$ cat config.mk
export PLATFORM = ihp-sg13g2
export DESIGN_NAME = coherent_mem_arbiter
export DESIGN_NICKNAME = d
export VERILOG_FILES = /design/src/rtl/coherent_mem_arbiter.sv
export SDC_FILE = /design/constraint.sdc
export NUM_CORES = 1
export LEC_CHECK = 0
export BUFFER_PORTS_ARGS = -buffer_cell sg13g2_buf_2
export CAP_MARGIN = 20
export CORE_AREA = 18 18 290 293
export DETAILED_ROUTE_END_ITERATION = 10
export DIE_AREA = 0 0 308 311
export REMOVE_ABC_BUFFERS = 1
export SETUP_SLACK_MARGIN = 0.5
export SLEW_MARGIN = 15
export SYNTH_ARGS = -nofsm -noshare
export SYNTH_HDL_FRONTEND = slang
export SYNTH_SLANG_ARGS = --single-unit
$ cat constraint.sdc
create_clock -name CLK -period 3.5 [get_ports CLK]
set_input_delay 0.7 -clock CLK [delete_from_list [all_inputs] [get_ports CLK]]
set_output_delay 0.7 -clock CLK [all_outputs]
set_load 0.02 [all_outputs]
$ cat src/rtl/coherent_mem_arbiter.sv
// coherent_mem_arbiter: round-robin arbiter between CPUS caches and one RAM port,
// with snoop broadcast, invalidation and cache-to-cache transfer plus RAM write-back.
module coherent_mem_arbiter #(
    parameter int CPUS  = 4,
    parameter int WORDS = 2
) (
    input  logic              CLK,
    input  logic              nRST,
    input  logic [CPUS-1:0]   iREN,
    input  logic [31:0]       iaddr       [CPUS],
    input  logic [CPUS-1:0]   dREN,
    input  logic [CPUS-1:0]   dWEN,
    input  logic [31:0]       daddr       [CPUS],
    input  logic [31:0]       dstore      [CPUS],
    input  logic [CPUS-1:0]   cctrans,
    input  logic [CPUS-1:0]   ccwrite,
    output logic [CPUS-1:0]   iwait,
    output logic [CPUS-1:0]   dwait,
    output logic [31:0]       iload       [CPUS],
    output logic [31:0]       dload       [CPUS],
    output logic [CPUS-1:0]   ccwait,
    output logic [CPUS-1:0]   ccinv,
    output logic [31:0]       ccsnoopaddr [CPUS],
    output logic              ramREN,
    output logic              ramWEN,
    output logic [31:0]       ramaddr,
    output logic [31:0]       ramstore,
    input  logic [31:0]       ramload,
    input  logic [1:0]        ramstate
);
    localparam int WB = $clog2(WORDS);
    localparam int CW = (WB > 0) ? WB : 1;
    localparam int PW = $clog2(CPUS);
    localparam logic [1:0] ACCESS = 2'd2;

    typedef enum logic [2:0] {IDLE, SNOOP, C2C, RAMRD, RAMWR, IFETCH} state_t;

    state_t          state_q, state_d;
    logic [PW-1:0]   rr_ptr_q, rr_ptr_d, req_q, req_d, src_q, src_d, gnt, k, nxt;
    logic [CW-1:0]   wcnt_q, wcnt_d;
    logic            rdx_q, rdx_d, found, hit, adv, last;
    logic [CPUS-1:0] elig;
    logic [31:0]     base, word_a;

    assign elig   = dWEN | (dREN & cctrans) | iREN;
    assign base   = {daddr[req_q][31:WB+2], {(WB+2){1'b0}}};
    assign word_a = base | (32'(wcnt_q) << 2);
    assign nxt    = (req_q == PW'(CPUS-1)) ? '0 : req_q + 1'b1;
    assign last   = wcnt_q == CW'(WORDS-1);

    always_ff @(posedge CLK or negedge nRST) begin
        if (!nRST) begin
            state_q  <= IDLE;
            rr_ptr_q <= '0;
            req_q    <= '0;
            src_q    <= '0;
            wcnt_q   <= '0;
            rdx_q    <= 1'b0;
        end else begin
            state_q  <= state_d;
            rr_ptr_q <= rr_ptr_d;
            req_q    <= req_d;
            src_q    <= src_d;
            wcnt_q   <= wcnt_d;
            rdx_q    <= rdx_d;
        end
    end

    always_comb begin
        state_d  = state_q;
        rr_ptr_d = rr_ptr_q;
        req_d    = req_q;
        src_d    = src_q;
        wcnt_d   = wcnt_q;
        rdx_d    = rdx_q;
        iwait    = '1;
        dwait    = '1;
        ccwait   = '0;
        ccinv    = '0;
        ramREN   = 1'b0;
        ramWEN   = 1'b0;
        ramaddr  = '0;
        ramstore = '0;
        for (int j = 0; j < CPUS; j++) begin
            iload[j]       = '0;
            dload[j]       = '0;
            ccsnoopaddr[j] = '0;
        end
        found = 1'b0;
        hit   = 1'b0;
        adv   = 1'b0;
        gnt   = '0;
        k     = '0;
        case (state_q)
            IDLE: begin
                for (int i = 0; i < CPUS; i++) begin
                    k = PW'((int'(rr_ptr_q) + i) % CPUS);
                    if (!found && elig[k]) begin
                        found = 1'b1;
                        gnt   = k;
                    end
                end
                if (found) begin
                    req_d   = gnt;
                    rdx_d   = ccwrite[gnt];
                    state_d = dWEN[gnt] ? RAMWR : (dREN[gnt] && cctrans[gnt]) ? SNOOP : IFETCH;
                end
            end
            SNOOP: begin
                for (int j = 0; j < CPUS; j++) begin
                    if (j != int'(req_q)) begin
                        ccwait[j]      = 1'b1;
                        ccinv[j]       = rdx_q;
                        ccsnoopaddr[j] = base;
                        if (cctrans[j] && !hit) begin
                            hit   = 1'b1;
                            src_d = PW'(j);
                        end
                    end
                end
                state_d = hit ? C2C : RAMRD;
            end
            C2C: begin
                ccwait[src_q]      = 1'b1;
                ccinv[src_q]       = rdx_q;
                ccsnoopaddr[src_q] = word_a;
                ramWEN             = 1'b1;
                ramaddr            = word_a;
                ramstore           = dstore[src_q];
                dload[req_q]       = dstore[src_q];
                adv                = 1'b1;
            end
            RAMRD: begin
                ramREN       = 1'b1;
                ramaddr      = word_a;
                dload[req_q] = ramload;
                adv          = 1'b1;
            end
            RAMWR: begin
                ramWEN   = 1'b1;
                ramaddr  = word_a;
                ramstore = dstore[req_q];
                adv      = 1'b1;
            end
            IFETCH: begin
                ramREN       = 1'b1;
                ramaddr      = iaddr[req_q];
                iload[req_q] = ramload;
                if (ramstate == ACCESS) begin
                    iwait[req_q] = 1'b0;
                    state_d      = IDLE;
                    rr_ptr_d     = nxt;
                end
            end
            default: state_d = IDLE;
        endcase
        // Block transfers advance one word per ACCESS; other RAM states just hold.
        if (adv && ramstate == ACCESS) begin
            dwait[req_q] = 1'b0;
            wcnt_d       = last ? '0 : wcnt_q + 1'b1;
            if (last) begin
                state_d  = IDLE;
                rr_ptr_d = nxt;
            end
        end
    end
endmodule

==> impl_metrics.ini, run 1 <==
[synthesis]
syn_avg_cell_area_sq_um = 13.50
netlist_top_cells_area = mux4_1 (39%), and2_1 (21%), nor2_1 (8.2%), dfrbpq_1 (4.4%), buf_2 (4.2%)
synth_cell_types = 33
synth-seq-cells = 11
ys.flop_type = dfrbpq_1
synth_area_sq_um = 12340
syn_inst = 914
synth_commonest_cells = and2_1 (288), nor2_1 (140), mux4_1 (127)
synth_top_area_share = 0.3922
post-synth-top-area-cell = mux4_1
yosysMostFrequentCell = and2_1
synth_warnings = 1
yosysSeqAreaShare = 0.04367

[clock_tree]
cts_buffer_depth = 2
clkLatencyLatePin_ns = 0.12
cts.htree.levels = 1
path_clk_slew_ns = 0.03
cts_tree = done
cts_setup_buffers = 0
root_buffer = buf_8
cts_buffers = 3
cts_sinks = 11

[flow_run]
cap_viol_max_count = 0

[hold_path]
hold_class = reg -> reg

[critical_path]
crit_path_frequent_cell = buf_1
regToRegSetupSlack_ns = 1.68
crit_path_end = ramaddr[4]
slowest_stage = buf_1
r2r-start = req_q[1]
cp_max_fo = 8
r2r-end = state_q[0]
worstPathRequired_ns = 2.80
path_cells = buf_1, buf_1, buf_1, mux4_1, a22oi_1, inv_1, buf_2
cp_data_arrival_time_ns = 2.12
r2r_cells = 8
cp-end-kind = output port
max_stage_delay_ns = 0.39
startpoint = req_q[1]
crit_type = reg -> out
crit_path_start_kind = register

[drt]
drtIter0Drc = 656
metal4_length_microns = 3319
vias_per_cell = 6.021
dr.pass1.iters = 5
drc = 0
metal2_length_microns = 41260
final_antenna_net_count = 0
dr_wl_metal3_microns = 40130
post_drt_wl_per_cell_microns = 46.14
routed_wl_microns = 84990
vias = 11090

[timing]
max_slew_margin = 0.7565
fmax_ghz = 0.3549
slew_violations = 0
drv_fanout = 0
setup_ws_ns = 0.6821
skew_ns = 0.0004946
setup_viol = 0
worst_pin_slew_ns = 0.6107
rsz0062_at_grt = no
hold_viol = 0
tns_ns = 0
period_minus_slack_ns = 2.818
finalCritPeriodShare = 0.8051

[die]
core_sq_um = 73940
fp.dieArea_sq_um = 95790
nWellTaps = 0
initial_core_util = 0.1669
die_w_microns = 308
io_pins = 906
rows = 72
die_height_microns = 311

[power_and_ir_drop]
switching_share = 0.5337
combPwrFrac = 0.934
internal-power_mw = 3.080
max-vdd-ir-drop_uv = 9346
p_total_mw = 6.614
power.density_nw_per_um2 = 321.3
pwr-share-seq = 0.051
p_clk_frac = 0.015
p_leak_nw = 3461
switchingPower_mw = 3.530

[status]
status = finished clean

[placed_design]
gp_congestion = 0.6969
dp.final_hpwl_microns = 77310
preCtsSetupSlack_ns = 0.6829
portBuffers = 885

[cells_and_area]
areaGrowthSynthToFinish_pct = 66.83
diodes = 0
drive_gt1_frac = 0.4989
nFillCells = 5175
nets = 2283

[grt]
grt_usage = 0.1076
grt_pass1_wl_microns = 111400
grt_overflow_total = 0
grt_pass1_vias = 11250
antenna_found_initial = 1
grt_max_degree = 9
kinds of logic (layout without fill, tap and decap cells):
family                 after synthesis  in the layout  share of synthesized area
multiplexers                       134            134                     0.4028
AO/OA/AOI/OAI                      128            128                     0.1118
other                                1              8                  0.0005882
buffers and inverters              148           1069                    0.09735
XOR/XNOR                             1              1                   0.001176
AND/OR/NAND/NOR                    491            491                     0.3426
flip-flops                          11             11                    0.04367
through the flow:
stage	hold WS [ns]	instances	utilization	instance area, sq um
4_1_cts	0.2965	1842	0.2784	20580
5_1_grt	0.3070	1842	0.2784	20590
3_3_place_gp	0.2788	1838	0.2774	20510
3_5_place_dp	0.2940	1838	0.2774	20510
6_report	0.2926	1842	0.2784	20590
2_1_floorplan	0.2625	809	-	11390
sequential cells by signal, indices dropped and copies added (netlist names):
register and cells:
state_q 3, rdx_q 1, rr_ptr_q 2, src_q 2, last 1, req_q 2
what timing repair did:
item,CTS,global route
gates resized for setup,0,1
endpoints found under the setup margin,0,3
hold buffers,0,0
critical path, delay by kind of cell, from the launching register on:
family / cells / cell delay, ns
compound gates: 1 / 0.12
buf+inv: 5 / 1.27
flops: 1 / 0.22
mux: 1 / 0.37
routing by layer:
metal	up-vias	share of wire	track usage
Metal4	15	0.039	0.003896
Metal1	5173	-	-
Metal2	5416	0.49	0.2515
Metal3	487	0.47	0.1800
Metal5	-	0.0032	0.001187
cells in the final DEF (no fill, tap or decap), types with 3 or more instances in the layout:
master | Yosys | layout
nand2b_1 | 16 | 16
a22oi_1 | 37 | 37
and2_1 | 288 | 288
mux2_1 | 5 | 5
nand3_1 | 6 | 6
buf_1 | 44 | 130
nor2_2 | 8 | 8
buf_2 | 57 | 896
a21oi_1 | 41 | 41
dfrbpq_1 | 11 | 11
buf_8 | 1 | 4
nand2_1 | 10 | 10
or2_1 | 5 | 5
mux4_1 | 127 | 127
inv_1 | 36 | 37
a21o_1 | 36 | 36
nor3_1 | 3 | 3
nor2b_1 | 6 | 6
o21ai_1 | 10 | 10
tielo | 1 | 8
nor2_1 | 140 | 140
worst min-delay path by stage:
| stage | startpoint | depth (start not counted) | to | slack, ns |
|---|---|---|---|---|
| after detailed placement | rr_ptr_q[0] | 2 | rr_ptr_q[0] | 0.29 |
| after global placement | rr_ptr_q[0] | 2 | rr_ptr_q[0] | 0.28 |
| after global routing | rr_ptr_q[0] | 2 | rr_ptr_q[0] | 0.31 |
| after CTS | rr_ptr_q[0] | 2 | rr_ptr_q[0] | 0.30 |
| after floorplan | rr_ptr_q[0] | 2 | rr_ptr_q[0] | 0.26 |
| final | rr_ptr_q[0] | 2 | rr_ptr_q[0] | 0.29 |
power groups by stage:
stage / logic, mW / registers, mW / clock network, mW
5_1_grt: 6.55 / 0.349 / 0.101
2_1_floorplan: 4.10 / 0.655 / 0
3_3_place_gp: 6.09 / 0.338 / 0
3_5_place_dp: 6.15 / 0.341 / 0
4_1_cts: 6.17 / 0.341 / 0.0958
6_report: 6.18 / 0.336 / 0.0979
area by class of cell:
type | instances | area [sq um] | share of cell area
tie cells | 8 | 58.06 | 0.002820
clock buffers | 3 | 70.76 | 0.003437
repair buffers | 1029 | 9125 | 0.4432
multi-input cells | 754 | 10590 | 0.5145
flip-flops and latches | 11 | 538.9 | 0.02618
clock inverters | 1 | 5.443 | 0.0002644
inverters | 36 | 196.0 | 0.009519
Note: power is estimated with default switching activity, not from simulation.
==> inputs of run 2 (changes only) <==
--- a/config.mk
+++ b/config.mk
@@ -7,9 +7,9 @@
 export LEC_CHECK = 0
 export BUFFER_PORTS_ARGS = -buffer_cell sg13g2_buf_2
 export CAP_MARGIN = 20
-export CORE_AREA = 18 18 290 293
+export CORE_AREA = 18 18 292 295
 export DETAILED_ROUTE_END_ITERATION = 10
-export DIE_AREA = 0 0 308 311
+export DIE_AREA = 0 0 310 313
 export REMOVE_ABC_BUFFERS = 1
 export SETUP_SLACK_MARGIN = 0.5
 export SLEW_MARGIN = 15
==> constraint.sdc (replaced) <==
create_clock -name CLK -period 2.85 [get_ports CLK]
set_input_delay 0.57 -clock CLK [delete_from_list [all_inputs] [get_ports CLK]]
set_output_delay 0.57 -clock CLK [all_outputs]
set_load 0.02 [all_outputs]
==> run 2 against run 1 <==
Compared with the run above: cell area up 1.5%; die area grew 1.3%; combinational power increased by 24%; clock skew is essentially flat; non-clock buffer count increased by 16; sequential cell count unchanged; critical endpoint is now ramaddr[11]; largest cell class unchanged.
==> impl_metrics.ini, run 2 (same netlist as run 1, synthesis figures left out) <==
[timing]
fin_hold_ws_ns = 0.2931
slew_violations = 0
rsz0062_at_grt = no
max_slew_margin = 0.7842
setup_ws_ns = 0.6099
period_minus_slack_ns = 2.240
drv_fanout = 0
worst_pin_slew_ns = 0.5411
tns_ns = 0
setup_viol = 0
finalCritPeriodShare = 0.7860
fmax_ghz = 0.4464
hold_viol = 0
skew_ns = 0.0008918

[critical_path]
slowest_stage = mux4_1
startpoint = req_q[1]
cp_data_arrival_time_ns = 1.67
worstPathRequired_ns = 2.28
max_stage_delay_ns = 0.36
cp-end-kind = output port
r2r_cells = 6
path_delay_family = buffers and inverters
path_cells = buf_4, buf_2, buf_2, mux4_1, a22oi_1, inv_1, buf_2
cp_max_fo = 8
regToRegSetupSlack_ns = 1.28
r2r-start = state_q[2]
crit_path_start_kind = register
cp_num_buf_inv = 5
crit_type = reg -> out
crit_path_frequent_cell = buf_2
r2r-end = rr_ptr_q[1]

[drt]
metal4_length_microns = 3460
metal2_length_microns = 39910
routed_wl_microns = 82280
final_antenna_net_count = 0
post_drt_wl_per_cell_microns = 44.28
dr.pass1.iters = 5
dr_wl_metal3_microns = 38740
vias_per_cell = 5.992
vias = 11130
drc = 0
drtIter0Drc = 784

[clock_tree]
clkLatencyLatePin_ns = 0.13
cts_tree = done
cts_buffers = 3
cts.htree.levels = 1
root_buffer = buf_8
cts_buffer_depth = 2
cts_sinks = 11
path_clk_slew_ns = 0.03

[die]
io_pins = 906
die_w_microns = 310
nWellTaps = 0
core_sq_um = 75500
initial_core_util = 0.1634
fp.dieArea_sq_um = 97030
rows = 73
die_height_microns = 313

[hold_path]
worstHoldStart = rr_ptr_q[0]
min_to = rr_ptr_q[0]
hold_depth = 2
hold_class = reg -> reg

[power_and_ir_drop]
power.density_nw_per_um2 = 393.6
p_total_mw = 8.223
p_leak_nw = 3550
max-vdd-ir-drop_uv = 6148

[cells_and_area]
areaGrowthSynthToFinish_pct = 69.30
diodes = 0
nFillCells = 5262
drive_gt1_frac = 0.5113
fin_util = 0.2767
largest-register = state_q
final_cell_count_no_fill = 1858
design_area_sq_um = 20890
largest_reg_flops = 3
final_common_cell = buf_2
nets = 2299
mostFrequentLayoutCells = buf_2 (908), and2_1 (288), nor2_1 (139)

[placed_design]
portBuffers = 885
dpl_cell_area_sq_um = 20520
dp.final_hpwl_microns = 74150
preCtsSetupSlack_ns = 0.4445
dpl.cell_count = 1841
gp_congestion = 0.7004

[grt]
grt_pass1_vias = 11280
grt.metal3_usage = 0.1720
grt_util_metal2 = 0.2439
grtUsagemetal4 = 0.004583
grt_pass1_wl_microns = 109500
grt_max_degree = 9
grt_overflow_total = 0
grt_usage = 0.1033
busiest_layer = Metal2
antenna_found_initial = 0

[status]
status = finished clean

[flow_run]
cap_viol_max_count = 0
[run 2: routing by layer]
metal   vias up  share of wire
Metal5        -         0.0020
Metal4        8          0.042
Metal3      438           0.47
Metal2     5482           0.49
Metal1     5205              -
[run 2: area by class of cell]
| type | count | area (sq um) | area share |
|---|---|---|---|
| multi-input cells | 754 | 10610 | 0.5076 |
| repair buffers | 1045 | 9413 | 0.4506 |
| flip-flops and latches | 11 | 542.5 | 0.02597 |
| inverters | 36 | 196.0 | 0.009380 |
| clock buffers | 3 | 70.76 | 0.003387 |
| tie cells | 8 | 58.06 | 0.002779 |
| clock inverters | 1 | 5.443 | 0.0002606 |
[run 2: report_power, final]
part           internal (mW)  total [mW]  switching (mW)
Sequential             0.313       0.411          0.0978
Combinational           3.49        7.69            4.20
Clock                 0.0787       0.125          0.0432
[run 2: worst max path at each step]
stage                      end  depth (start not counted)  slack, ns
5_1_grt        ccsnoopaddr[89]                          9       0.51
3_3_place_gp         iload[23]                          7       0.47
3_5_place_dp         iload[21]                          7       0.44
2_1_floorplan         iload[0]                          3      -2.31
4_1_cts              iload[90]                          6       0.51
6_report           ramaddr[11]                          7       0.61
[run 2: worst min-delay path, cell delays in order (launching register included)]
cell and delay [ns]:
dfrbpq_1 0.18, nand2_1 0.03, o21ai_1 0.04
[run 2: repair_timing]
| action | 4_1_cts | 5_1_grt |
|---|---|---|
| gates resized for setup | 13 | 9 |
| pin swaps | 3 | 4 |
| hold buffers | 0 | 0 |
| endpoints found under the setup margin | 153 | 180 |
| setup buffers | 7 | 6 |
==> inputs of run 3 (changes only) <==
--- a/config.mk
+++ b/config.mk
@@ -5,11 +5,12 @@
 export SDC_FILE = /design/constraint.sdc
 export NUM_CORES = 1
 export LEC_CHECK = 0
+export ABC_AREA = 1
 export BUFFER_PORTS_ARGS = -buffer_cell sg13g2_buf_2
 export CAP_MARGIN = 20
-export CORE_AREA = 18 18 292 295
+export CORE_AREA = 18 18 291 294
 export DETAILED_ROUTE_END_ITERATION = 10
-export DIE_AREA = 0 0 310 313
+export DIE_AREA = 0 0 309 312
 export REMOVE_ABC_BUFFERS = 1
 export SETUP_SLACK_MARGIN = 0.5
 export SLEW_MARGIN = 15
==> constraint.sdc (replaced) <==
create_clock -name CLK -period 2 [get_ports CLK]
set_input_delay 0.4 -clock CLK [delete_from_list [all_inputs] [get_ports CLK]]
set_output_delay 0.4 -clock CLK [all_outputs]
set_load 0.02 [all_outputs]
==> run 3 against run 2 <==
Compared with the run above: die area fell by 0.64%; combinational power rose by 92%; routed wire length increased by 21%; register-to-register slack worse by 0.87 ns; non-clock buffer count rose by 229; global-route usage increased by 1.2 points; critical endpoint is now dload[72]; largest cell class is now non-clock buffers; largest power group unchanged.
==> impl_metrics.ini, run 3 <==
[status]
status = finished clean

[timing]
worst_pin_slew_ns = 0.3863
fin_hold_ws_ns = 0.3100
max_slew_margin = 0.8459
setup_viol = 0
fmax_ghz = 0.5811
skew_ns = 0.004333
tns_ns = 0
slew_violations = 0
drv_fanout = 0
hold_viol = 0
finalCritPeriodShare = 0.8604
setup_ws_ns = 0.2791
period_minus_slack_ns = 1.721
rsz0062_at_grt = yes

[clock_tree]
root_buffer = buf_8
path_clk_slew_ns = 0.03
cts_sinks = 11
clkLatencyLatePin_ns = 0.13
cts.htree.levels = 1
holdBufCountCts = 0
cts_buffers = 3
cts_buffer_depth = 2
cts_tree = done

[power_and_ir_drop]
max-vdd-ir-drop_uv = 8099
p_clk_frac = 0.011
p_leak_nw = 3198
switchingPower_mw = 8.088
p_total_mw = 15.58
internal-power_mw = 7.489
power.density_nw_per_um2 = 558.0
switching_share = 0.5191
pwr-share-seq = 0.037
combPwrFrac = 0.952

[cells_and_area]
final_cell_count_no_fill = 2350
fin_util = 0.3763
nets = 2790
mostFrequentLayoutCells = buf_2 (836), a22oi_1 (255), buf_8 (192)
design_area_sq_um = 27920
nFillCells = 4830
areaGrowthSynthToFinish_pct = 147.0
final_common_cell = buf_2
drive_gt1_frac = 0.6407
largest_reg_flops = 3
largest-register = state_q

[synthesis]
ys.flop_type = dfrbpq_1
yosysSeqAreaShare = 0.04771
synth_top_area_share = 0.2449
syn_inst = 1240
synth_area_sq_um = 11310
post-synth-top-area-cell = a22oi_1
synth_warnings = 1
yosysMostFrequentCell = nor2_1
synth_cell_types = 32
synth-seq-cells = 11
syn_avg_cell_area_sq_um = 9.117
netlist_top_cells_area = a22oi_1 (24%), nor2_1 (17%), nor3_1 (11%), buf_1 (11%), a21oi_1 (8.5%)
synth_commonest_cells = nor2_1 (266), a22oi_1 (255), buf_1 (166)

[drt]
drtIter0Drc = 1556
drc = 0
final_antenna_net_count = 0
post_drt_wl_per_cell_microns = 42.29
routed_wl_microns = 99380
vias_per_cell = 6.268
dr.pass1.iters = 5
vias = 14730

[grt]
grt_usage = 0.1158
grt_pass1_vias = 13380
grt_overflow_total = 0
grt_pass1_wl_microns = 121900
grt_util_metal2 = 0.2582
grt_max_degree = 9
busiest_layer = Metal2
grt.metal3_usage = 0.2043
grtUsagemetal4 = 0.005209
antenna_found_initial = 2

[placed_design]
dp.final_hpwl_microns = 81420
dpl_cell_area_sq_um = 20210
preCtsSetupSlack_ns = 0.1158
portBuffers = 885
dpl.cell_count = 2208
gp_congestion = 0.6208

[die]
rows = 72
die_height_microns = 312
nWellTaps = 0
die_w_microns = 309
io_pins = 906
initial_core_util = 0.1524
core_sq_um = 74200
fp.dieArea_sq_um = 96410

[hold_path]
hold_class = reg -> reg

[critical_path]
worstPathRequired_ns = 1.60
cp_max_fo = 7
crit_path_start_kind = register
cp_data_arrival_time_ns = 1.32
crit_type = reg -> out
cp-end-kind = output port

[flow_run]
cap_viol_max_count = 0
==> run 3: changes by cell type after synthesis, moves of 15 or more <==
cell,previous run,this run
or2_1,5,33
buf_1,44,166
nand2b_1,16,1
and2_1,288,30
a22oi_1,37,255
a21oi_1,41,106
nand2_1,10,47
mux4_1,127,0
inv_1,36,59
nor2_1,140,266
buf_2,57,7
nor3_1,3,133
nand3_1,6,23
o21ai_1,10,40
==> run 3: logic make-up after synthesis <==
logic type / synth area share
xor gates and xnor gates: 0.001285
buffers and inverters: 0.1495
and+or+nand+nor: 0.4025
DFF: 0.04771
other: 0.0006425
AOI/OAI and AO/OA: 0.3983
==> run 3: timing repair <==
action | 4_1_cts | 5_1_grt
pin swaps | 36 | 150
gates resized for setup | 348 | 594
setup endpoints to repair | 463 | 462
setup buffers | 50 | 87
==> run 3: metal layers <==
layer	vias to the layer above	wire length (microns)
Metal1	6625	-
Metal2	7139	45310
Metal3	944	46990
Metal4	22	6971
Metal5	-	112
==> run 3: final cells by class <==
type | instances | area (sq um) | share of cell area
timing repair buffer | 1274 | 16020 | 0.5737
multi-input combinational | 991 | 10750 | 0.3850
sequential | 11 | 553.4 | 0.01982
inverter | 61 | 460.9 | 0.01651
clock buffer | 3 | 70.76 | 0.002534
tie | 8 | 58.06 | 0.002079
clock inverter | 1 | 5.443 | 0.0001949
antenna | 1 | 5.443 | 0.0001949
==> run 3: power groups by stage <==
| stage | clock (mW) | combinational (mW) | sequential [mW] |
|---|---|---|---|
| after floorplan | 0 | 4.86 | 0.516 |
| after global routing | 0.183 | 15.7 | 0.582 |
| final | 0.176 | 14.8 | 0.572 |
| after CTS | 0.173 | 11.3 | 0.556 |
| after detailed placement | 0 | 9.66 | 0.538 |
| after global placement | 0 | 9.67 | 0.536 |
==> run 3: path summary, 6_finish.rpt <==
kind                                 start    endpoint  slack [ns]  depth (start not counted)
worst max-delay path              src_q[0]   dload[72]        0.28                         10
worst min-delay path                  last        last        0.31                          2
worst max register to register  state_q[1]  state_q[0]        0.41                         16
worst min register to register        last        last        0.31                          2
max in group asynchronous             nRST       rdx_q        1.21                          2
min in group asynchronous             nRST  state_q[0]        0.47                          1
==> run 3: critical path, stage by stage, from the launching register on <==
cell	delay (ns)
dfrbpq_2	0.24
buf_8	0.10
nor2_2	0.03
buf_8	0.10
buf_16	0.09
buf_8	0.07
a22oi_1	0.09
a21oi_2	0.11
a21oi_2	0.18
nor2_2	0.09
buf_8	0.09
